`src/rtl/uart_tx_buffered_pkg.sv`:
```
// Shared definitions for the buffered UART transmitter: frame geometry and FSM state encoding.
// The state encoding matches the one used by the companion uart_rx.
package uart_tx_buffered_pkg;

  localparam int UART_DATA_BITS = 8;

  typedef enum logic [1:0] {
    ST_IDLE  = 2'd0,
    ST_START = 2'd1,
    ST_DATA  = 2'd2,
    ST_STOP  = 2'd3
  } tx_state_t;

  // Clocks per line bit; integer division truncates toward a slightly fast baud.
  function automatic int baud_div(input int clk_freq, input int baud_rate);
    return clk_freq / baud_rate;
  endfunction

endpackage

```
`src/rtl/uart_tx_buffered_sync_fifo.sv`:
```
// Single-clock FIFO with show-ahead head: rd_data is the oldest entry whenever !empty,
// so the consumer captures it in the same cycle it asserts rd_en.
module sync_fifo #(
  parameter int WIDTH = 8,
  parameter int DEPTH = 16
) (
  input  logic                     sys_clk,
  input  logic                     sys_rstn,
  input  logic                     wr_en,
  input  logic [WIDTH-1:0]         wr_data,
  input  logic                     rd_en,
  output logic [WIDTH-1:0]         rd_data,
  output logic                     full,
  output logic                     empty,
  output logic [$clog2(DEPTH):0]   level
);

  localparam int AW = $clog2(DEPTH);
  localparam logic [AW-1:0] PTR_ONE    = AW'(1);
  localparam logic [AW:0]   LEVEL_ONE  = (AW + 1)'(1);
  localparam logic [AW:0]   LEVEL_FULL = (AW + 1)'(DEPTH);

  logic [WIDTH-1:0] mem [DEPTH];
  logic [AW-1:0]    wr_ptr_reg;
  logic [AW-1:0]    rd_ptr_reg;
  logic [AW:0]      level_reg;
  logic             wr_ok;
  logic             rd_ok;

  // A write while full is refused even if a read frees a slot in the same cycle.
  assign wr_ok = wr_en && !full;
  assign rd_ok = rd_en && !empty;

  always_ff @(posedge sys_clk) begin
    if (wr_ok) begin
      mem[wr_ptr_reg] <= wr_data;
    end
  end

  // DEPTH is a power of two, so the pointers wrap by natural overflow.
  always_ff @(posedge sys_clk) begin
    if (!sys_rstn) begin
      wr_ptr_reg <= '0;
      rd_ptr_reg <= '0;
      level_reg  <= '0;
    end else begin
      if (wr_ok) wr_ptr_reg <= wr_ptr_reg + PTR_ONE;
      if (rd_ok) rd_ptr_reg <= rd_ptr_reg + PTR_ONE;
      case ({wr_ok, rd_ok})
        2'b10:   level_reg <= level_reg + LEVEL_ONE;
        2'b01:   level_reg <= level_reg - LEVEL_ONE;
        default: level_reg <= level_reg;
      endcase
    end
  end

  assign rd_data = mem[rd_ptr_reg];
  assign full    = (level_reg == LEVEL_FULL);
  assign empty   = (level_reg == '0);
  assign level   = level_reg;

endmodule

```
`src/rtl/uart_tx_buffered.sv`:
```
// Buffered 8N1 UART transmitter: bytes queue in a FIFO and are shifted out LSB first,
// back-to-back with no idle bit between frames.
module uart_tx_buffered
  import uart_tx_buffered_pkg::*;
#(
  parameter int UART_BAUD_RATE = 9600,
  parameter int CLK_FREQ       = 50_000_000,
  parameter int FIFO_DEPTH     = 16
) (
  input  logic                         sys_clk,
  input  logic                         sys_rstn,
  input  logic                         wr_en,
  input  logic [7:0]                   wr_data,
  output logic                         full,
  output logic                         empty,
  output logic [$clog2(FIFO_DEPTH):0]  fifo_level,
  output logic                         overflow,
  output logic                         busy,
  output logic                         tx
);

  localparam int BAUD_CNT_MAX = baud_div(CLK_FREQ, UART_BAUD_RATE);
  localparam int BCW          = $clog2(BAUD_CNT_MAX);
  localparam logic [BCW-1:0] BAUD_LAST = BCW'(BAUD_CNT_MAX - 1);
  localparam logic [BCW-1:0] BAUD_ONE  = BCW'(1);
  localparam logic [2:0]     BIT_LAST  = 3'(UART_DATA_BITS - 1);

  tx_state_t      state_reg, state_next;
  logic [BCW-1:0] baud_cnt_reg, baud_cnt_next;
  logic [2:0]     bit_cnt_reg, bit_cnt_next;
  logic [7:0]     shift_reg, shift_next;
  logic           tx_reg, tx_next;
  logic           overflow_reg;
  logic           pop;
  logic           baud_done;
  logic [7:0]     fifo_rd_data;

  sync_fifo #(
    .WIDTH (8),
    .DEPTH (FIFO_DEPTH)
  ) u_fifo (
    .sys_clk  (sys_clk),
    .sys_rstn (sys_rstn),
    .wr_en    (wr_en),
    .wr_data  (wr_data),
    .rd_en    (pop),
    .rd_data  (fifo_rd_data),
    .full     (full),
    .empty    (empty),
    .level    (fifo_level)
  );

  assign baud_done = (baud_cnt_reg == BAUD_LAST);

  always_comb begin
    state_next    = state_reg;
    baud_cnt_next = baud_cnt_reg;
    bit_cnt_next  = bit_cnt_reg;
    shift_next    = shift_reg;
    pop           = 1'b0;
    case (state_reg)
      ST_IDLE: begin
        if (!empty) begin
          pop           = 1'b1;
          shift_next    = fifo_rd_data;
          baud_cnt_next = '0;
          state_next    = ST_START;
        end
      end
      ST_START: begin
        if (baud_done) begin
          baud_cnt_next = '0;
          bit_cnt_next  = '0;
          state_next    = ST_DATA;
        end else begin
          baud_cnt_next = baud_cnt_reg + BAUD_ONE;
        end
      end
      ST_DATA: begin
        if (baud_done) begin
          baud_cnt_next = '0;
          if (bit_cnt_reg == BIT_LAST) state_next   = ST_STOP;
          else                         bit_cnt_next = bit_cnt_reg + 3'd1;
        end else begin
          baud_cnt_next = baud_cnt_reg + BAUD_ONE;
        end
      end
      default: begin
        // Chaining straight from STOP into START keeps frames contiguous.
        if (baud_done) begin
          baud_cnt_next = '0;
          if (!empty) begin
            pop        = 1'b1;
            shift_next = fifo_rd_data;
            state_next = ST_START;
          end else begin
            state_next = ST_IDLE;
          end
        end else begin
          baud_cnt_next = baud_cnt_reg + BAUD_ONE;
        end
      end
    endcase

    // Line level is derived from the upcoming state so tx leaves a flop aligned with state_reg.
    case (state_next)
      ST_START: tx_next = 1'b0;
      ST_DATA:  tx_next = shift_next[bit_cnt_next];
      default:  tx_next = 1'b1;
    endcase
  end

  always_ff @(posedge sys_clk) begin
    if (!sys_rstn) begin
      state_reg    <= ST_IDLE;
      baud_cnt_reg <= '0;
      bit_cnt_reg  <= '0;
      shift_reg    <= '0;
      tx_reg       <= 1'b1;
      overflow_reg <= 1'b0;
    end else begin
      state_reg    <= state_next;
      baud_cnt_reg <= baud_cnt_next;
      bit_cnt_reg  <= bit_cnt_next;
      shift_reg    <= shift_next;
      tx_reg       <= tx_next;
      overflow_reg <= wr_en && full;
    end
  end

  assign tx       = tx_reg;
  assign busy     = (state_reg != ST_IDLE);
  assign overflow = overflow_reg;

endmodule

```
`config.mk`:
```
export PLATFORM = asap7
export DESIGN_NAME = uart_tx_buffered
export DESIGN_NICKNAME = d
export VERILOG_FILES = /design/src/rtl/uart_tx_buffered_pkg.sv /design/src/rtl/uart_tx_buffered_sync_fifo.sv /design/src/rtl/uart_tx_buffered.sv
export SDC_FILE = /design/constraint.sdc
export NUM_CORES = 1
export LEC_CHECK = 0
export BUFFER_PORTS_ARGS = -buffer_cell BUFx2_ASAP7_75t_R
export CAP_MARGIN = 20
export CORE_ASPECT_RATIO = 0.9
export CORE_UTILIZATION = 46
export CORNER = BC
export DETAILED_ROUTE_END_ITERATION = 10
export PLACE_DENSITY = 0.62
export SLEW_MARGIN = 10
export SYNTH_ARGS = -nofsm -noshare
export SYNTH_HDL_FRONTEND = slang
export SYNTH_SLANG_ARGS = --single-unit
```
`constraint.sdc`:
```
# times in ps, capacitances in fF
create_clock -name sys_clk -period 310 [get_ports sys_clk]
set_input_delay 46.5 -clock sys_clk [delete_from_list [all_inputs] [get_ports sys_clk]]
set_output_delay 46.5 -clock sys_clk [all_outputs]
set_load 1 [all_outputs]
```
`asap7_excerpts/config.mk`:
```
# From asap7/config.mk (excerpt)
# A value set with ?= is a default, which the design's own settings replace.
export DONT_USE_CELLS          = *x1p*_ASAP7* *xp*_ASAP7*
export DONT_USE_CELLS          += SDF* ICG*
export IO_PLACER_H             ?= M4
export IO_PLACER_V             ?= M5
export PLACE_DENSITY ?= 0.60
export MIN_ROUTING_LAYER       ?= M2
export MIN_CLK_ROUTING_LAYER   ?= M4
export MAX_ROUTING_LAYER       ?= M7
```
`asap7_excerpts/tech.lef`:
```
# From asap7/lef/asap7_tech_1x_201209.lef (excerpt)
LAYER M1
  TYPE ROUTING ;
  DIRECTION VERTICAL ;
  PITCH 0.036 ;
  WIDTH 0.018 ;
END M1
LAYER M2
  TYPE ROUTING ;
  DIRECTION HORIZONTAL ;
  WIDTH 0.018 ;
  PITCH 0.045 0.036 ;
END M2
LAYER M3
  TYPE ROUTING ;
  DIRECTION VERTICAL ;
  PITCH 0.036 ;
  WIDTH 0.018 ;
END M3
LAYER M4
  TYPE ROUTING ;
  DIRECTION HORIZONTAL ;
  PITCH 0.048 ;
  WIDTH 0.024 ;
END M4
LAYER M5
  TYPE ROUTING ;
  DIRECTION VERTICAL ;
  PITCH 0.048 ;
  WIDTH 0.024 ;
END M5
LAYER M6
  TYPE ROUTING ;
  DIRECTION HORIZONTAL ;
  PITCH 0.064 ;
  WIDTH 0.032 ;
END M6
LAYER M7
  TYPE ROUTING ;
  DIRECTION VERTICAL ;
  PITCH 0.064 ;
  WIDTH 0.032 ;
  TYPE ROUTING ;
  DIRECTION VERTICAL ;
END M7
# From asap7/lef/asap7sc7p5t_28_R_1x_220121a.lef (excerpt)
SITE asap7sc7p5t
  CLASS CORE ;
  SIZE 0.054 BY 0.270 ;
END asap7sc7p5t
```
`asap7_excerpts/setRC.tcl`:
```
# From asap7/setRC.tcl (excerpt)
# Resistance in kohm and capacitance in fF, per um of wire. Final timing uses extracted values instead.
set_layer_rc -layer M2 -resistance 4.62311E-02 -capacitance 1.84542E-01
set_layer_rc -layer M3 -resistance 3.63251E-02 -capacitance 1.53955E-01
set_layer_rc -layer M4 -resistance 2.03083E-02 -capacitance 1.89434E-01
set_layer_rc -layer M5 -resistance 1.93005E-02 -capacitance 1.71593E-01
set_layer_rc -layer M6 -resistance 1.18619E-02 -capacitance 1.76146E-01
set_layer_rc -layer M7 -resistance 1.25311E-02 -capacitance 1.47030E-01
set_wire_rc -signal -resistance 3.23151E-02 -capacitance 1.73323E-01
set_wire_rc -clock -resistance 5.13971E-02 -capacitance 1.44549E-01
```
`asap7_excerpts/cells.lib`:
```
/* Excerpt of the cell library that the flow read, with its values unchanged. It holds, for a
   selection of cell families, the type with the most total area after synthesis of run 1. It also
   covers part of the worst setup path after layout of run 1. Some of that path's arcs have their
   delay table, with only the index points near the path's slews and loads. All files have the units
   and conditions of the first. Everything else is left out. */
/* asap7/lib/NLDM/asap7sc7p5t_AO_RVT_FF_nldm_211120.lib.gz */
library (asap7sc7p5t_AO_RVT_FF_nldm_211120) {
  delay_model : table_lookup;
  capacitive_load_unit (1,ff);
  leakage_power_unit : "1pW";
  time_unit : "1ps";
  voltage_unit : "1V";
  nom_temperature : 0;
  nom_voltage : 0.77;
  operating_conditions (PVT_0P77V_0C) {
    process : 1;
    temperature : 0;
    voltage : 0.77;
  }
  cell (AO21x1_ASAP7_75t_R) {
    area : 0.08748;
    leakage_power () {
      value : 82.0151;
    }
    pin (Y) {
      direction : output;
      function : "(A1 * A2) + (B)";
      max_capacitance : 46.08;
    }
    pin (A1) {
      direction : input;
      capacitance : 0.620008;
    }
    pin (A2) {
      direction : input;
      capacitance : 0.634173;
    }
    pin (B) {
      direction : input;
      capacitance : 0.634463;
    }
  }
}
/* asap7/lib/NLDM/asap7sc7p5t_INVBUF_RVT_FF_nldm_220122.lib.gz */
library (asap7sc7p5t_INVBUF_RVT_FF_nldm_211120) {
  cell (BUFx2_ASAP7_75t_R) {
    area : 0.0729;
    leakage_power () {
      value : 86.9786;
    }
    pin (Y) {
      direction : output;
      function : "A";
      max_capacitance : 92.16;
    }
    pin (A) {
      direction : input;
      capacitance : 0.577042;
    }
  }
}
/* asap7/lib/NLDM/asap7sc7p5t_SIMPLE_RVT_FF_nldm_211120.lib.gz */
library (asap7sc7p5t_SIMPLE_RVT_FF_nldm_250407) {
  lu_table_template (delay_template_7x7) {
    variable_1 : input_net_transition;
    variable_2 : total_output_net_capacitance;
  }
  cell (AND2x2_ASAP7_75t_R) {
    area : 0.08748;
    cell_leakage_power : 91.3895;
    leakage_power () {
      value : 91.3895;
    }
    pin (Y) {
      direction : output;
      function : "(A * B)";
      max_capacitance : 92.16;
      timing () {
        related_pin : "B";
        timing_sense : positive_unate;
        timing_type : combinational;
        cell_rise (delay_template_7x7) {
          index_1 ("5, 10");
          index_2 ("1.44, 2.88");
          values ( \
            "14.5526, 17.064", \
            "16.0074, 18.5079" \
          );
        }
      }
    }
    pin (A) {
      direction : input;
      capacitance : 0.565527;
    }
    pin (B) {
      direction : input;
      capacitance : 0.577011;
    }
  }
  cell (NOR2x1_ASAP7_75t_R) {
    area : 0.08748;
    cell_leakage_power : 45.8729;
    leakage_power () {
      value : 45.8729;
    }
    pin (Y) {
      direction : output;
      function : "(!A * !B)";
      max_capacitance : 46.08;
    }
    pin (A) {
      direction : input;
      capacitance : 1.08944;
    }
    pin (B) {
      direction : input;
      capacitance : 1.10419;
    }
  }
  cell (NOR3x2_ASAP7_75t_R) {
    area : 0.2916;
    pin (Y) {
      direction : output;
      function : "(!A * !B * !C)";
      max_capacitance : 92.16;
      timing () {
        related_pin : "A";
        timing_sense : negative_unate;
        timing_type : combinational;
        cell_rise (delay_template_7x7) {
          index_1 ("40, 80, 160");
          index_2 ("2.88, 5.76, 11.52");
          values ( \
            "15.5213, 21.2357, 30.4601", \
            "19.3635, 26.7921, 38.6246", \
            "24.1614, 33.7017, 49.0302" \
          );
        }
      }
    }
    pin (A) {
      direction : input;
      capacitance : 2.90047;
    }
    pin (B) {
      direction : input;
      capacitance : 2.83544;
    }
    pin (C) {
      direction : input;
      capacitance : 2.63188;
    }
  }
  cell (OR2x2_ASAP7_75t_R) {
    area : 0.08748;
    pin (Y) {
      direction : output;
      function : "(A) + (B)";
      max_capacitance : 92.16;
      timing () {
        related_pin : "B";
        timing_sense : positive_unate;
        timing_type : combinational;
        cell_fall (delay_template_7x7) {
          index_1 ("20, 40, 80");
          index_2 ("2.88, 5.76");
          values ( \
            "23.1828, 27.2918", \
            "27.8826, 32.067", \
            "34.3749, 38.662" \
          );
        }
      }
    }
    pin (A) {
      direction : input;
      capacitance : 0.574119;
    }
    pin (B) {
      direction : input;
      capacitance : 0.572042;
    }
  }
  cell (XOR2x2_ASAP7_75t_R) {
    area : 0.16038;
    pin (Y) {
      direction : output;
      function : "(A * !B) + (!A * B)";
      max_capacitance : 92.16;
      timing () {
        related_pin : "B";
        timing_sense : non_unate;
        timing_type : combinational;
        cell_rise (delay_template_7x7) {
          index_1 ("5, 10, 20, 40");
          index_2 ("1.44, 2.88, 5.76");
          values ( \
            "23.7563, 26.3745, 30.8549", \
            "25.3921, 28.0178, 32.4869", \
            "28.3523, 30.9757, 35.4471", \
            "32.7811, 35.3928, 39.8584" \
          );
        }
      }
    }
    pin (A) {
      direction : input;
      capacitance : 0.995826;
    }
    pin (B) {
      direction : input;
      capacitance : 1.08174;
    }
  }
}
/* asap7/lib/NLDM/asap7sc7p5t_SEQ_RVT_FF_nldm_220123.lib */
library (asap7sc7p5t_SEQ_RVT_FF_nldm_220123) {
  lu_table_template (delay_template_7x7) {
    variable_1 : input_net_transition;
    variable_2 : total_output_net_capacitance;
  }
  cell (DFFHQNx1_ASAP7_75t_R) {
    area : 0.2916;
    leakage_power () {
      value : 150.698;
    }
    pin (QN) {
      direction : output;
      function : "IQN";
      max_capacitance : 46.08;
      timing () {
        related_pin : "CLK";
        timing_sense : non_unate;
        timing_type : rising_edge;
        cell_fall (delay_template_7x7) {
          index_1 ("5, 10, 20");
          index_2 ("5.76, 11.52");
          values ( \
            "50.4255, 65.2031", \
            "51.954, 66.7169", \
            "54.6668, 69.46" \
          );
        }
      }
    }
    pin (CLK) {
      direction : input;
      capacitance : 0.52201;
    }
    pin (D) {
      direction : input;
      capacitance : 0.62135;
    }
    ff (IQN,IQNN) {
      clocked_on : "CLK";
      next_state : "!D";
    }
  }
}
```
# Word-level counts from Yosys, hierarchy flattened
# Memory sizes are Yosys's and may differ from the RTL's. A register that Yosys moved wholly into a read port is not among the register bits.
# Index checks and enable logic that the tools add are counted.
[totals]
register_bits = 41
ram_bits = 128
input_bits = 11
out_inout_bits = 10
wordCells = 65
memories = 1
[op_classes]
addsub = 6
order_cmp = 1
n_eq_ne = 10
mux = 28
reduce_logical = 10
[memory_table]
columns = ["name", "depth", "word_bits", "read_ports", "rd_clocked_by_memory_dff", "write_ports", "line_no", "rtl"]
rows = [
  ["u_fifo.mem", 16, 8, 1, 1, 1, "uart_tx_buffered_sync_fifo.sv:23", "logic [WIDTH-1:0] mem [DEPTH];"],
]
[op_table]
columns = ["operator", "count"]
rows = [
  ["$mux 13", 3],
  ["$mux 8", 2],
  ["$pmux 8 s2", 1],
  ["$add 13x1->13 const B", 1],
  ["$eq 13x13->1 const B", 1],
  ["$mux 2", 5],
  ["$pmux 5 s2", 1],
  ["$mux 3", 3],
  ["$add 4x1->4 const B", 2],
  ["$mux 4", 2],
  ["$eq 2x1->1 const B", 3],
  ["$eq 2x2->1 const B", 3],
  ["$mux 1", 6],
  ["$pmux 2 s3", 1],
  ["$pmux 3 s2", 1],
  ["$add 5x1->5 const B", 1],
  ["$eq 5x5->1 const B", 1],
  ["$logic_not 5->1", 1],
  ["$sub 5x1->5 const B", 1],
  ["$lt 3x4->1 const B", 1],
  ["$pmux 1 s2", 2],
  ["$reduce_bool 2->1", 2],
  ["$add 3x1->3 const B", 1],
  ["$bmux 1 s3", 1],
  ["6 further kinds", 9],
]

# Logic depth before layout (Yosys ltp)
# Gate-level depths: netlist of run 1.
[logic_depth]
ltp_word = 7
mapped_depth = 11
mapped_depth_nobuf = 9

# Cells and area by module
# Synthesis of run 1 repeated with hierarchy kept, for this count alone.
[unflattened]
hier_cells = 1027
area_unflattened_um2 = 128.012
[modules_own_cells]
columns = ["mod", "n_inst", "cells_per_inst", "area_per_inst_um2", "seq_area_each_um2"]
rows = [
  ["sync_fifo", 1, 810, 102.147, 42.282],
  ["uart_tx_buffered", 1, 217, 25.865, 8.165],
]

# Least setup slack after synthesis of run 1
# OpenSTA, ideal clock, no wires.
[synth_timing]
kind = "reg-to-reg"
startpoint = "reg baud_cnt_reg[0]"
endpoint = "reg tx_reg, in the netlist tx"
setup_time_ps = 10.1
arrival_time_ps = 256.5
required_time_ps = 299.9
setup_slack_ps = 43.4
stages_incl_launch_ff = 9
n_path_buf = 0
synth_period_minus_slack_ps = 266.6
path_cell_list = "DFFHQNx1 NOR3x2 AND5x2 AND5x2 AO211x2 NOR2x1 AO32x1 OR5x1 OA211x2"
[synth_between]
elab_chain_cells = 6
elab_cells_between_ends = 15
cone_classes = "eq/ne (3); mux (12)"
[synth_rtl]
columns = ["item", "line_no", "rtl"]
rows = [
  ["start, declared", "uart_tx_buffered.sv:29", "logic [BCW-1:0] baud_cnt_reg, baud_cnt_next;"],
  ["start signal, assigned", "uart_tx_buffered.sv:123", "baud_cnt_reg <= baud_cnt_next;"],
  ["$eq 13x13->1 (*)", "uart_tx_buffered.sv:53", "assign baud_done = (baud_cnt_reg == BAUD_LAST);"],
  ["$mux 8, or another cell as far along", "uart_tx_buffered.sv:90", "if (baud_done) begin"],
  ["$pmux 8 s2 / $pmux 3 s2 (equally long branches)", "uart_tx_buffered.sv:61", "case (state_reg)"],
  ["$bmux 1 s3", "uart_tx_buffered.sv:108", "ST_DATA: tx_next = shift_next[bit_cnt_next];"],
  ["$mux 1 (implied by the code)", "uart_tx_buffered.sv:108", ""],
  ["$pmux 1 s2 (*)", "uart_tx_buffered.sv:106", "case (state_next)"],
  ["end signal, assigned", "uart_tx_buffered.sv:126", "tx_reg <= tx_next;"],
  ["end, declared", "uart_tx_buffered.sv:32", "logic tx_reg, tx_next;"],
]
# Mark *: on every way between the ends. The rest lies on a longest branch, timed or not. The select of a mux whose other input is x is not followed.
# A chain may end at the register's enable or synchronous reset.

# Final worst setup path of run 1
[layout_timing]
startpoint = "reg baud_cnt_reg[0]"
endpoint = "reg u_fifo.rd_ptr_reg[3]"
[layout_between]
elab_chain_cells = 4
[layout_rtl]
columns = ["item", "line_no", "rtl"]
rows = [
  ["$eq 13x13->1", "uart_tx_buffered.sv:53", ""],
  ["$mux 1", "uart_tx_buffered.sv:90", ""],
  ["$pmux 1 s2", "uart_tx_buffered.sv:61", ""],
  ["$logic_and 1x1->1", "uart_tx_buffered_sync_fifo.sv:32", "assign rd_ok = rd_en && !empty;"],
  ["end signal, assigned", "uart_tx_buffered_sync_fifo.sv:48", "if (rd_ok) rd_ptr_reg <= rd_ptr_reg + PTR_ONE;"],
  ["end, declared", "uart_tx_buffered_sync_fifo.sv:25", "logic [AW-1:0] rd_ptr_reg;"],
]
# No other way between the ends.

# Cells and area after synthesis of run 1, for the excerpt's cell types
[synth_cell_usage]
columns = ["cell_type", "count", "total_area_um2"]
rows = [
  ["DFFHQNx1", 173, 50.447],
  ["AO21x1", 196, 17.146],
  ["NOR2x1", 140, 12.247],
  ["AND2x2", 81, 7.086],
  ["BUFx2", 55, 4.010],
  ["OR2x2", 14, 1.225],
  ["XOR2x2", 2, 0.321],
  ["NOR3x2", 1, 0.292],
  ["types not in the excerpt (30)", 258, 25.894],
  ["all cells", 920, 118.667],
]

# Slew, load and delay along the final worst setup path of run 1
# With extracted wires. A load is pins plus wire; the timer also models wire resistance, so a delay can differ from the table's value at that load.
[layout_launch]
kind = "reg-to-reg"
launch_clock_arrival_ps = 64.7
[layout_path_arcs]
columns = ["cell_type", "pins", "edges", "wire_delay_in_ps", "input_slew_ps", "fanout", "load_cap_fF", "cell_delay_ps", "out_arrival_ps"]
rows = [
  ["DFFHQNx1", "CLK -> QN", "rise -> fall", 0.0, 15.4, 6, 6.87, 56.1, 120.8],
  ["NOR3x2", "A -> Y", "fall -> rise", 0.4, 45.0, 7, 6.44, 22.9, 144.1],
  ["AND4x1", "D -> Y", "rise -> rise", 0.7, 33.2, 1, 0.63, 23.7, 168.5],
  ["AO32x1", "A3 -> Y", "rise -> rise", 0.0, 10.0, 6, 6.13, 33.4, 201.9],
  ["NAND2x2", "B -> Y", "rise -> fall", 0.9, 42.7, 15, 15.56, 28.4, 231.2],
  ["OR2x2", "B -> Y", "fall -> fall", 5.1, 50.1, 5, 4.48, 31.6, 267.9],
  ["OR3x1", "C -> Y", "fall -> fall", 0.6, 17.5, 2, 1.89, 25.7, 294.2],
  ["XOR2x2", "B -> Y", "fall -> rise", 0.2, 15.0, 1, 0.59, 25.3, 319.7],
  ["AND2x2", "B -> Y", "rise -> rise", 0.0, 6.5, 2, 1.43, 14.9, 334.7],
]
[layout_path_end]
arrival_time_ps = 334.8
required_time_ps = 364.3
setup_slack_ps = 29.5

==> out/qor.csv, run 1 <==
metric,value,unit
Static Leak,80.27,nW
Worst Hold Depth,3,
Max-cap violations,0,
Remaining DRCs,0,
post-route antenna net violation count,0,
H-tree depth,4,
Mapped Area,118.7,sq um
pin count of the biggest net entering global routing,57,
global-route wire length before repair,3633,um
R2R Path Start,baud_cnt_reg[0]$_SDFFE_PN0P_,
Worst Path Arrival,335,ps
Routed M2 length,1136,um
most frequent cell after synthesis,AO21x1,
Net Sw Frac,32.99,%
vias in the first global route,6804,
worst vdd ir,5.809,mV
sequential share of power,40.2,%
crit path time final,280.5,ps
Pint,0.002113,W
Register Area,50.46,sq um
status,"complete, no violations",
sw power,0.001040,W
Vias/cell,7.559,
die height,17.24,um
overall power,0.003153,W
largest cells by area after synthesis,"DFFHQNx1 (43%), AO21x1 (14%), NOR2x1 (10%)",
"Primary FF master, synth",DFFHQNx1,
worst reg2reg setup slack,30,ps
GR Overflow Total,0,
io pins,21,
Comb pwr share,37.8,%
Mean Syn Cell Area,0.1290,sq um
Fin Clk Skew,5.249,ps
die span in x,18.93,um
kind of end point of the critical path,flip-flop,
Final Max Slew Viols,0,
Worst Path Required,364,ps
total negative setup slack,0,ps
Num CTS Buffers,17,
clock tree root buffer cell,BUFx4,
post-DR wirelength/cell,2.253,um
RSZ-0062 raised after global routing,no,
Rel. slew slack,67.84,%
terminus of the critical flop-to-flop path,u_fifo.rd_ptr_reg[3]$_SDFFE_PN0P_,
CTS tree,built,
max FFs per register,128,
GRT Total Usage,8.791,%
CTS Sinks,173,
First-pass DRT Iterations,3,
library cells used by synthesis,38,
M4 routed WL,146,um
routed wire length,2341,um
PD cells,25160,nW/um^2
Hold Startpoint,wr_en,
buffers and inverters on the worst path,0,
R2R cell count,8,
Critical Path Start Type,flip-flop,
M3 WL,1029,um
register bit count reported by yosys,173,
fin nets,927,
ant diodes,0,
f_max,3566,MHz
number of cell rows,56,
period utilization,90.47,%
cells after synthesis,920,
Worst Tran Pin Value,102.9,ps
Worst path slowest cell,DFFHQNx1,
routability cong.,0.5959,
Max Buffers Root-to-Sink,2,
min-delay worst type,in2reg,
hold_ws,8.565,ps
Top Family by Delay on Critical Path,simple AND/OR/NAND/NOR gates,
share of the synthesized area in the top cell type,42.51,%
Clock transition at path regs,15,ps
Hold EP,overflow$_SDFF_PN0_,
Yosys warning total,1,
WS Path Type,reg2reg,
Synth top cells by count,"AO21x1 (196), DFFHQNx1 (173), NOR2x1 (140), AND2x2 (81), BUFx2 (55)",
Setup-failing EPs final,0,
1st-iter DRT viols,194,
CP Cell Sequence,"NOR3x2, AND4x1, AO32x1, NAND2x2, OR2x2, OR3x1, XOR2x2, AND2x2",
Area Overhead vs Synth,5.615,%
syn_nets,932,
total number of vias,7854,
Post-CTS Setup Bufs,0,
Filler cells,1345,
power share of the clock group,21.9,%
ratio of cells with drive above 1 in the final layout,24.16,%
Multi-input gate area,61.51,sq um
post-synthesis sequential area ratio,42.51,%
Die ar.,326.3,sq um
worst skew pair latency,65,ps
Core ar.,255.6,sq um
Starting Density,46.43,%
CP peak stage delay,56,ps
hpwl dp,1565,um
Critical Path Fanout Max,15,
ys async rst share,0,%
Port Buf Inserts,20,
final hold violations,0,
post-synth top area cell,DFFHQNx1,
tightest hold or removal path, cell delays in order:
cell	delay [ps]
BUFx2	10
BUFx2	15
AND3x1	12
power by group through the flow:
stage / Sequential (W) / Clock [W] / Combinational [W]
after floorplan: 0.00127 / 0 / 0.00108
after global placement: 0.00130 / 0 / 0.00119
after detailed placement: 0.00130 / 0 / 0.00119
after CTS: 0.00127 / 0.000698 / 0.00119
after global routing: 0.00128 / 0.000723 / 0.00125
final: 0.00127 / 0.000692 / 0.00119
layout make-up:
type,instances,area share (%)
multi-input combinational,637,49.08
sequential,173,40.26
clock buffer,22,3.141
tap,112,2.606
timing repair buffer,37,2.431
inverter,49,1.710
clock inverter,9,0.7678
timing repair:
action	4_1_cts	5_1_grt
hold buffers	1	0
resized for setup	0	0
setup endpoints to repair	0	0
endpoints found under the hold margin	1	0
layer usage:
metal | share of wire (%) | global-route usage, % | up-vias
M1 | - | - | 3116
M2 | 49 | 23.96 | 4396
M3 | 44 | 15.47 | 307
M4 | 6.2 | 2.013 | 35
M5 | 1.3 | 1.716 | 0
M6 | 0 | 0 | 0
M7 | 0 | 0 | -
layout by cell type (no fill, tap or decap), types with 2 or more instances in the layout:
cell type,n
OAI21x1,6
OR4x1,4
BUFx6f,2
OA31x2,2
NOR3x1,2
AND2x2,81
BUFx3,14
OR3x1,14
AO221x1,3
AND5x2,2
OA21x2,16
BUFx10,16
OA22x2,2
AND4x1,12
AOI22x1,6
AND5x1,3
AND4x2,2
AO32x1,4
OR2x2,14
INVx1,49
AO22x1,12
NAND2x1,28
DFFHQNx1,172
XNOR2x2,6
INVx3,7
AO21x1,196
BUFx2,24
XOR2x2,2
NOR2x1,140
OR5x1,3
AND3x1,31
OA211x2,24
AOI211x1,7
AOI21x1,9
per-stage QoR:
step | util (%) | instances | setup WS (ps) | instance area [sq um]
global route | 49.04 | 1039 | 20.92 | 125.3
finish | 49.04 | 1039 | 29.55 | 125.3
detailed placement | 47.10 | 1007 | 30.93 | 120.4
global placement | 47.10 | 1007 | 33.82 | 120.4
CTS | 49.04 | 1039 | 32.05 | 125.3
floorplan | - | 920 | 43.38 | 118.7
worst max-delay path by stage:
stage,slack [ps],cells after the start,end,start
after global placement,34,8,tx$_SDFF_PN1_,baud_cnt_reg[0]$_SDFFE_PN0P_
after CTS,32,8,u_fifo.rd_ptr_reg[3]$_SDFFE_PN0P_,baud_cnt_reg[9]$_SDFFE_PN0P_
after global routing,21,8,u_fifo.rd_ptr_reg[3]$_SDFFE_PN0P_,baud_cnt_reg[0]$_SDFFE_PN0P_
after detailed placement,31,8,u_fifo.rd_ptr_reg[3]$_SDFFE_PN0P_,baud_cnt_reg[0]$_SDFFE_PN0P_
after floorplan,43,8,tx$_SDFF_PN1_,baud_cnt_reg[0]$_SDFFE_PN0P_
final,30,8,u_fifo.rd_ptr_reg[3]$_SDFFE_PN0P_,baud_cnt_reg[0]$_SDFFE_PN0P_
kinds of logic after synthesis:
kind of cell | synth area share, %
flops | 42.51
buf+inv | 5.652
simple gates | 26.13
fa+ha+maj | 0.1720
xor+xnor | 1.081
compound gates | 24.45
No activity file was read; power rests on OpenSTA's default activity.
==> inputs of run 2 (changes only) <==
--- a/config.mk
+++ b/config.mk
@@ -5,12 +5,14 @@
 export SDC_FILE = /design/constraint.sdc
 export NUM_CORES = 1
 export LEC_CHECK = 0
+export ABC_AREA = 1
 export BUFFER_PORTS_ARGS = -buffer_cell BUFx2_ASAP7_75t_R
 export CAP_MARGIN = 20
 export CORE_ASPECT_RATIO = 0.9
 export CORE_UTILIZATION = 46
 export CORNER = BC
 export DETAILED_ROUTE_END_ITERATION = 10
+export GPL_TIMING_DRIVEN = 0
 export PLACE_DENSITY = 0.62
 export SLEW_MARGIN = 10
 export SYNTH_ARGS = -nofsm -noshare
==> run 2 against run 1 <==
Against the previous run: sequential power is 5% lower; critical path depth is 5 higher; area after synthesis is 10% higher; die area is 9.1% higher; setup slack worse by 10 ps; critical endpoint is now u_fifo.level[4]$_SDFFE_PN0P_.
==> out/qor.csv, run 2 <==
metric,value,unit,change
io pins,21,,unchanged
Filler cells,1474,,+9.6%
Worst Path Arrival,347,ps,+12 ps
Setup-failing EPs final,0,,unchanged
"Primary FF master, synth",DFFHQNx1,,
1st-iter DRT viols,170,,-12%
Fin Clk Skew,6.254,ps,+1.006 ps
Remaining DRCs,0,,unchanged
Port Buf Inserts,20,,unchanged
die span in x,19.78,um,+4.5%
crit path time final,290.5,ps,+10.08 ps
Starting Density,47.18,%,+0.75 points
Yosys warning total,1,,unchanged
largest cells by area after synthesis,"DFFHQNx1 (39%), NAND2x1 (9.8%), OA21x2 (9.0%)",,
clock tree root buffer cell,BUFx4,,
routability cong.,0.5856,,-1.7%
CP Launch Point,u_fifo.level[2]$_SDFFE_PN0P_,,
ant diodes,0,,unchanged
Static Leak,93.04,nW,+16%
CP Cell Sequence,"AND3x4, NAND2x2, OAI21x1, AOI21x1, NAND2x2, INVx2, FAx1, INVx1, AND4x1, OA21x2, NAND2x1, AOI21x1, OA21x2",,
share of the synthesized area in the top cell type,38.55,%,-4.0 points
vias in the first global route,7562,,+11%
syn_nets,1019,,+9.3%
"commonest cells after routing, fill and taps aside","DFFHQNx1 (173), NAND2x1 (146), OA21x2 (116)",,
Max-cap violations,0,,unchanged
GRT Total Usage,9.892,%,+1.1 points
routed wire length,2855,um,+22%
ys async rst share,0,%,unchanged
post-synthesis sequential area ratio,38.55,%,-4.0 points
post-DR wirelength/cell,2.422,um,+7.5%
First-pass DRT Iterations,4,,+1
cells after synthesis,1007,,+9.5%
final hold violations,0,,unchanged
Clock transition at path regs,16,ps,about the same
Critical Path Start Type,flip-flop,,
PD cells,22990,nW/um^2,-8.6%
Rel. slew slack,73.98,%,+6.1 points
H-tree depth,4,,unchanged
post-synth top area cell,DFFHQNx1,,
RSZ-0062 raised after global routing,no,,
die height,18.00,um,+4.4%
period utilization,93.72,%,+3.3 points
R2R Path Start,u_fifo.level[2]$_SDFFE_PN0P_,,
Vias/cell,7.403,,-2.1%
Synth top cells by count,"DFFHQNx1 (173), NAND2x1 (146), OA21x2 (116), OAI21x1 (80), INVx1 (75)",,
total number of vias,8728,,+11%
pin count of the biggest net entering global routing,18,,-68%
CP peak stage delay,50,ps,-6 ps
Worst path slowest cell,DFFHQNx1,,
most frequent cell after synthesis,DFFHQNx1,,
fin nets,1062,,+15%
total negative setup slack,0,ps,unchanged
worst vdd ir,5.893,mV,+1.5%
status,"complete, no violations",,
GR Overflow Total,0,,unchanged
Core ar.,277.4,sq um,+8.5%
hold_ws,5.555,ps,-3.011 ps
Top Family by Delay on Critical Path,simple AND/OR/NAND/NOR gates,,
"commonest non-fill, non-tap cell in the layout",DFFHQNx1,,
Final Max Slew Viols,0,,unchanged
Worst Tran Pin Value,83.25,ps,-19.67 ps
ratio of cells with drive above 1 in the final layout,31.51,%,+7.4 points
Mean Syn Cell Area,0.1300,sq um,+0.76%
max FFs per register,128,,unchanged
WS Path Type,reg2reg,,
Worst Path Required,366,ps,+2 ps
worst skew pair latency,66,ps,about the same
Area Overhead vs Synth,8.501,%,
Hold Startpoint,wr_data[0],,
CTS Sinks,173,,unchanged
number of cell rows,58,,+3.6%
placed cell areas,135.7,sq um,+13%
f_max,3442,MHz,-3.5%
Mapped Area,130.9,sq um,+10%
min-delay worst type,in2reg,,
Num CTS Buffers,17,,unchanged
global-route wire length before repair,4318,um,+19%
register bit count reported by yosys,173,,unchanged
buffers and inverters on the worst path,2,,+2
Max Buffers Root-to-Sink,2,,unchanged
CTS tree,built,,
post-route cell area,142.0,sq um,+13%
post-route antenna net violation count,0,,unchanged
hpwl dp,2084,um,+33%
Resized Gates After CTS,0,,unchanged
kind of end point of the critical path,flip-flop,,
Critical Path Fanout Max,5,,-10
Die ar.,356.0,sq um,+9.1%
library cells used by synthesis,36,,-5.3%
==> run 2: changes by cell type after synthesis, moves of 20 or more <==
cell      change
AO21x1      -135
BUFx2        -20
NOR2x1       -66
AND2x2       -20
OA21x2      +100
INVx1        +26
NAND2x1     +118
AOI211x1     +22
OAI21x1      +74
AOI21x1      +20
==> run 2: through the flow <==
stage	setup slack, ps	total power (W)	std cells	utilization, %
after floorplan	29.59	0.002304	1007	-
after global placement	11.54	0.002480	1143	48.93
after detailed placement	10.34	0.002483	1143	48.93
after CTS	11.86	0.003254	1176	51.10
after global routing	6.203	0.003359	1179	51.19
final	19.47	0.003265	1179	51.19
==> run 2: area by class of cell <==
type,count,area [sq um],area share (%)
Inverter,86,3.966,2.793
Timing Repair Buffer,24,1.793,1.263
Clock buffer,19,4.039,2.844
Clock inverter,13,1.910,1.345
Multi-Input combinational cell,691,70.84,49.89
Sequential cell,173,50.45,35.53
Buffer,57,5.613,3.953
Tap cell,116,3.383,2.382
==> run 2: where the power goes <==
group,internal (W),switching (W),total [W]
clock network,0.000407,0.000385,0.000792
logic,0.000535,0.000728,0.00126
registers,0.00111,0.0000966,0.00121
==> run 2: layer usage <==
metal	vias up	GRT usage (%)	wire [um]
M7	-	0	0
M6	0	0	0
M5	0	1.579	35
M4	42	2.154	213
M3	367	17.74	1255
M2	4902	27.03	1351
M1	3417	-	-
==> run 2: path summary, 6_finish.rpt <==
kind	slack (ps)	to	cells past startpoint
worst max-delay path	19	u_fifo.level[4]$_SDFFE_PN0P_	13
worst max register to register	19	u_fifo.level[4]$_SDFFE_PN0P_	13
worst min-delay path	6	u_fifo.mem[7][0]$_DFFE_PP_	2
worst min register to register	44	shift_reg[1]$_SDFF_PN0_	3
==> run 2: what timing repair did <==
| action | in CTS | in global routing |
|---|---|---|
| endpoints found under the setup margin | 0 | 1 |
| setup buffers | 0 | 3 |
| endpoints found under the hold margin | 1 | 0 |
| hold buffers | 1 | 0 |
==> run 2: kinds of logic (layout without fill, tap and decap cells) <==
family / after synthesis / in the layout / share of synthesized area [%]
AO/OA/AOI/OAI: 331 / 331 / 28.29
adder cells (fa/ha/maj): 1 / 1 / 0.1560
buffers and inverters: 143 / 199 / 7.320
flip-flops: 173 / 173 / 38.55
AND/OR/NAND/NOR: 359 / 359 / 25.69
==> inputs of run 3 (changes only) <==
--- a/config.mk
+++ b/config.mk
@@ -8,7 +8,6 @@
 export ABC_AREA = 1
 export BUFFER_PORTS_ARGS = -buffer_cell BUFx2_ASAP7_75t_R
 export CAP_MARGIN = 20
-export CORE_ASPECT_RATIO = 0.9
 export CORE_UTILIZATION = 46
 export CORNER = BC
 export DETAILED_ROUTE_END_ITERATION = 10
==> run 3 against run 2 <==
Against the previous run: design area grew 0.30%; critical path depth is the same; clock skew shrank 1.4 ps; setup slack lost 4.7 ps; critical endpoint unchanged; largest cell class unchanged.
==> out/qor.csv, run 3 (synthesis gave the netlist of run 2 again) <==
metric,value,unit,change
post-route antenna net violation count,0,,unchanged
io pins,21,,unchanged
WS Path Type,reg2reg,,
f_max,3387,MHz,-1.6%
post-route cell area,142.4,sq um,+0.30%
First-pass DRT Iterations,4,,unchanged
GR Overflow Total,0,,unchanged
GRT Total Usage,9.598,%,-0.29 points
vias in the first global route,7422,,-1.9%
post-DR wirelength/cell,2.366,um,-2.3%
Critical Path Start Type,flip-flop,,
hpwl dp,2038,um,-2.2%
placed cell areas,135.9,sq um,+0.17%
1st-iter DRT viols,135,,-21%
routability cong.,0.5996,,+2.4%
min-delay worst type,in2reg,,
Pint,0.002119,W,+3.1%
crit path time final,295.2,ps,+4.710 ps
Final Max Slew Viols,0,,unchanged
Num CTS Buffers,17,,unchanged
Port Buf Inserts,20,,unchanged
number of cell rows,62,,+6.9%
sw power,0.001168,W,-3.4%
worst skew pair latency,64,ps,-2 ps
Remaining DRCs,0,,unchanged
H-tree depth,4,,unchanged
Worst Path Arrival,351,ps,+4 ps
worst vdd ir,6.425,mV,+9.0%
routed wire length,2804,um,-1.8%
status,"complete, no violations",,
ratio of cells with drive above 1 in the final layout,31.39,%,-0.13 points
Worst Tran Pin Value,82.78,ps,-0.4740 ps
final hold violations,0,,unchanged
CTS tree,built,,
global-route wire length before repair,4233,um,-2.0%
die height,18.87,um,+4.8%
ant diodes,0,,unchanged
fin nets,1061,,-0.094%
Vias/cell,7.369,,-0.46%
period utilization,95.24,%,+1.5 points
Clock transition at path regs,14,ps,-2 ps
Critical Path Fanout Max,5,,unchanged
"commonest non-fill, non-tap cell in the layout",DFFHQNx1,,
clock tree root buffer cell,BUFx4,,
Max Buffers Root-to-Sink,2,,unchanged
kind of end point of the critical path,flip-flop,,
Static Leak,93.29,nW,+0.27%
Resized Gates After CTS,0,,unchanged
die span in x,18.87,um,-4.6%
total number of vias,8732,,+0.046%
Comb pwr share,38.0,%,-0.7 points
"commonest cells after routing, fill and taps aside","DFFHQNx1 (173), NAND2x1 (146), OA21x2 (116)",,
Starting Density,46.55,%,-0.63 points
PD cells,23080,nW/um^2,+0.37%
Worst Path Required,365,ps,about the same
Area Overhead vs Synth,8.823,%,
Core ar.,281.1,sq um,+1.4%
Fin Clk Skew,4.854,ps,-1.401 ps
Net Sw Frac,35.54,%,-1.5 points
Setup-failing EPs final,0,,unchanged
CTS Sinks,173,,unchanged
power share of the clock group,25.1,%,+0.8 points
Max-cap violations,0,,unchanged
pin count of the biggest net entering global routing,17,,-1
overall power,0.003287,W,+0.67%
sequential share of power,36.9,%,-0.2 points
Die ar.,356.0,sq um,about the same
max FFs per register,128,,unchanged
Rel. slew slack,74.13,%,+0.15 points
RSZ-0062 raised after global routing,no,,
total negative setup slack,0,ps,unchanged
==> run 3: power groups by stage <==
stage / Combinational, W / Clock [W] / Sequential, W
2_1_floorplan: 0.00107 / 0 / 0.00123
3_3_place_gp: 0.00123 / 0 / 0.00124
3_5_place_dp: 0.00123 / 0 / 0.00124
4_1_cts: 0.00124 / 0.000831 / 0.00121
5_1_grt: 0.00130 / 0.000854 / 0.00122
6_report: 0.00125 / 0.000825 / 0.00121
==> run 3: repair_timing <==
item | CTS | global route
setup buffers | 0 | 2
hold buffers | 1 | 0
endpoints found under the setup margin | 0 | 1
hold endpoints to repair | 1 | 0
==> run 3: final timing paths <==
path,startpoint,to,slack (ps),depth (start not counted)
setup / recovery,state_reg[1]$_SDFF_PN0_,u_fifo.level[4]$_SDFFE_PN0P_,15,13
hold / removal,wr_en,overflow$_SDFF_PN0_,6,3
setup reg to reg,state_reg[1]$_SDFF_PN0_,u_fifo.level[4]$_SDFFE_PN0P_,15,13
hold reg to reg,u_fifo.mem[1][5]$_DFFE_PP_,u_fifo.mem[1][5]$_DFFE_PP_,44,2
==> run 3: cell type report <==
| class | instances | area (sq um) |
|---|---|---|
| fillers | 1469 | 138.7 |
| flip-flops and latches | 173 | 50.45 |
| repair buffers | 23 | 1.706 |
| inverters | 86 | 3.966 |
| clock buffers | 24 | 5.059 |
| clock inverters | 7 | 1.166 |
| well taps | 124 | 3.616 |
| plain buffers | 57 | 5.613 |
| multi-input cells | 691 | 70.84 |
==> run 3: metal layers <==
metal / routed length, um / track usage (%) / up-vias
M1: - / - / 3414
M2: 1329 / 26.22 / 4888
M5: 32 / 1.504 / 0
M7: 0 / 0 / -
M4: 193 / 1.765 / 30
M6: 0 / 0 / 0
M3: 1249 / 17.42 / 400
==> run 3: critical path, stage by stage, from the launching register on <==
cell      delay [ps]
DFFHQNx1          52
NOR2x2            22
NOR2x2            18
OAI21x1           19
AOI21x1           30
NAND2x2           12
INVx2             14
FAx1              29
INVx1             12
AND4x1            22
OA21x2            17
NAND2x1            8
AOI21x1            9
OA21x2            18
==> run 3: metrics by stage <==
stage | util [%] | cells | hold slack [ps] | setup WS, ps
CTS | 50.60 | 1183 | 4.800 | 10.80
floorplan | - | 1007 | 42.50 | 29.59
finish | 50.66 | 1185 | 6.312 | 14.76
global placement | 48.36 | 1151 | 43.75 | 9.226
global route | 50.66 | 1185 | 3.746 | 3.463
detailed placement | 48.36 | 1151 | 43.96 | 7.971
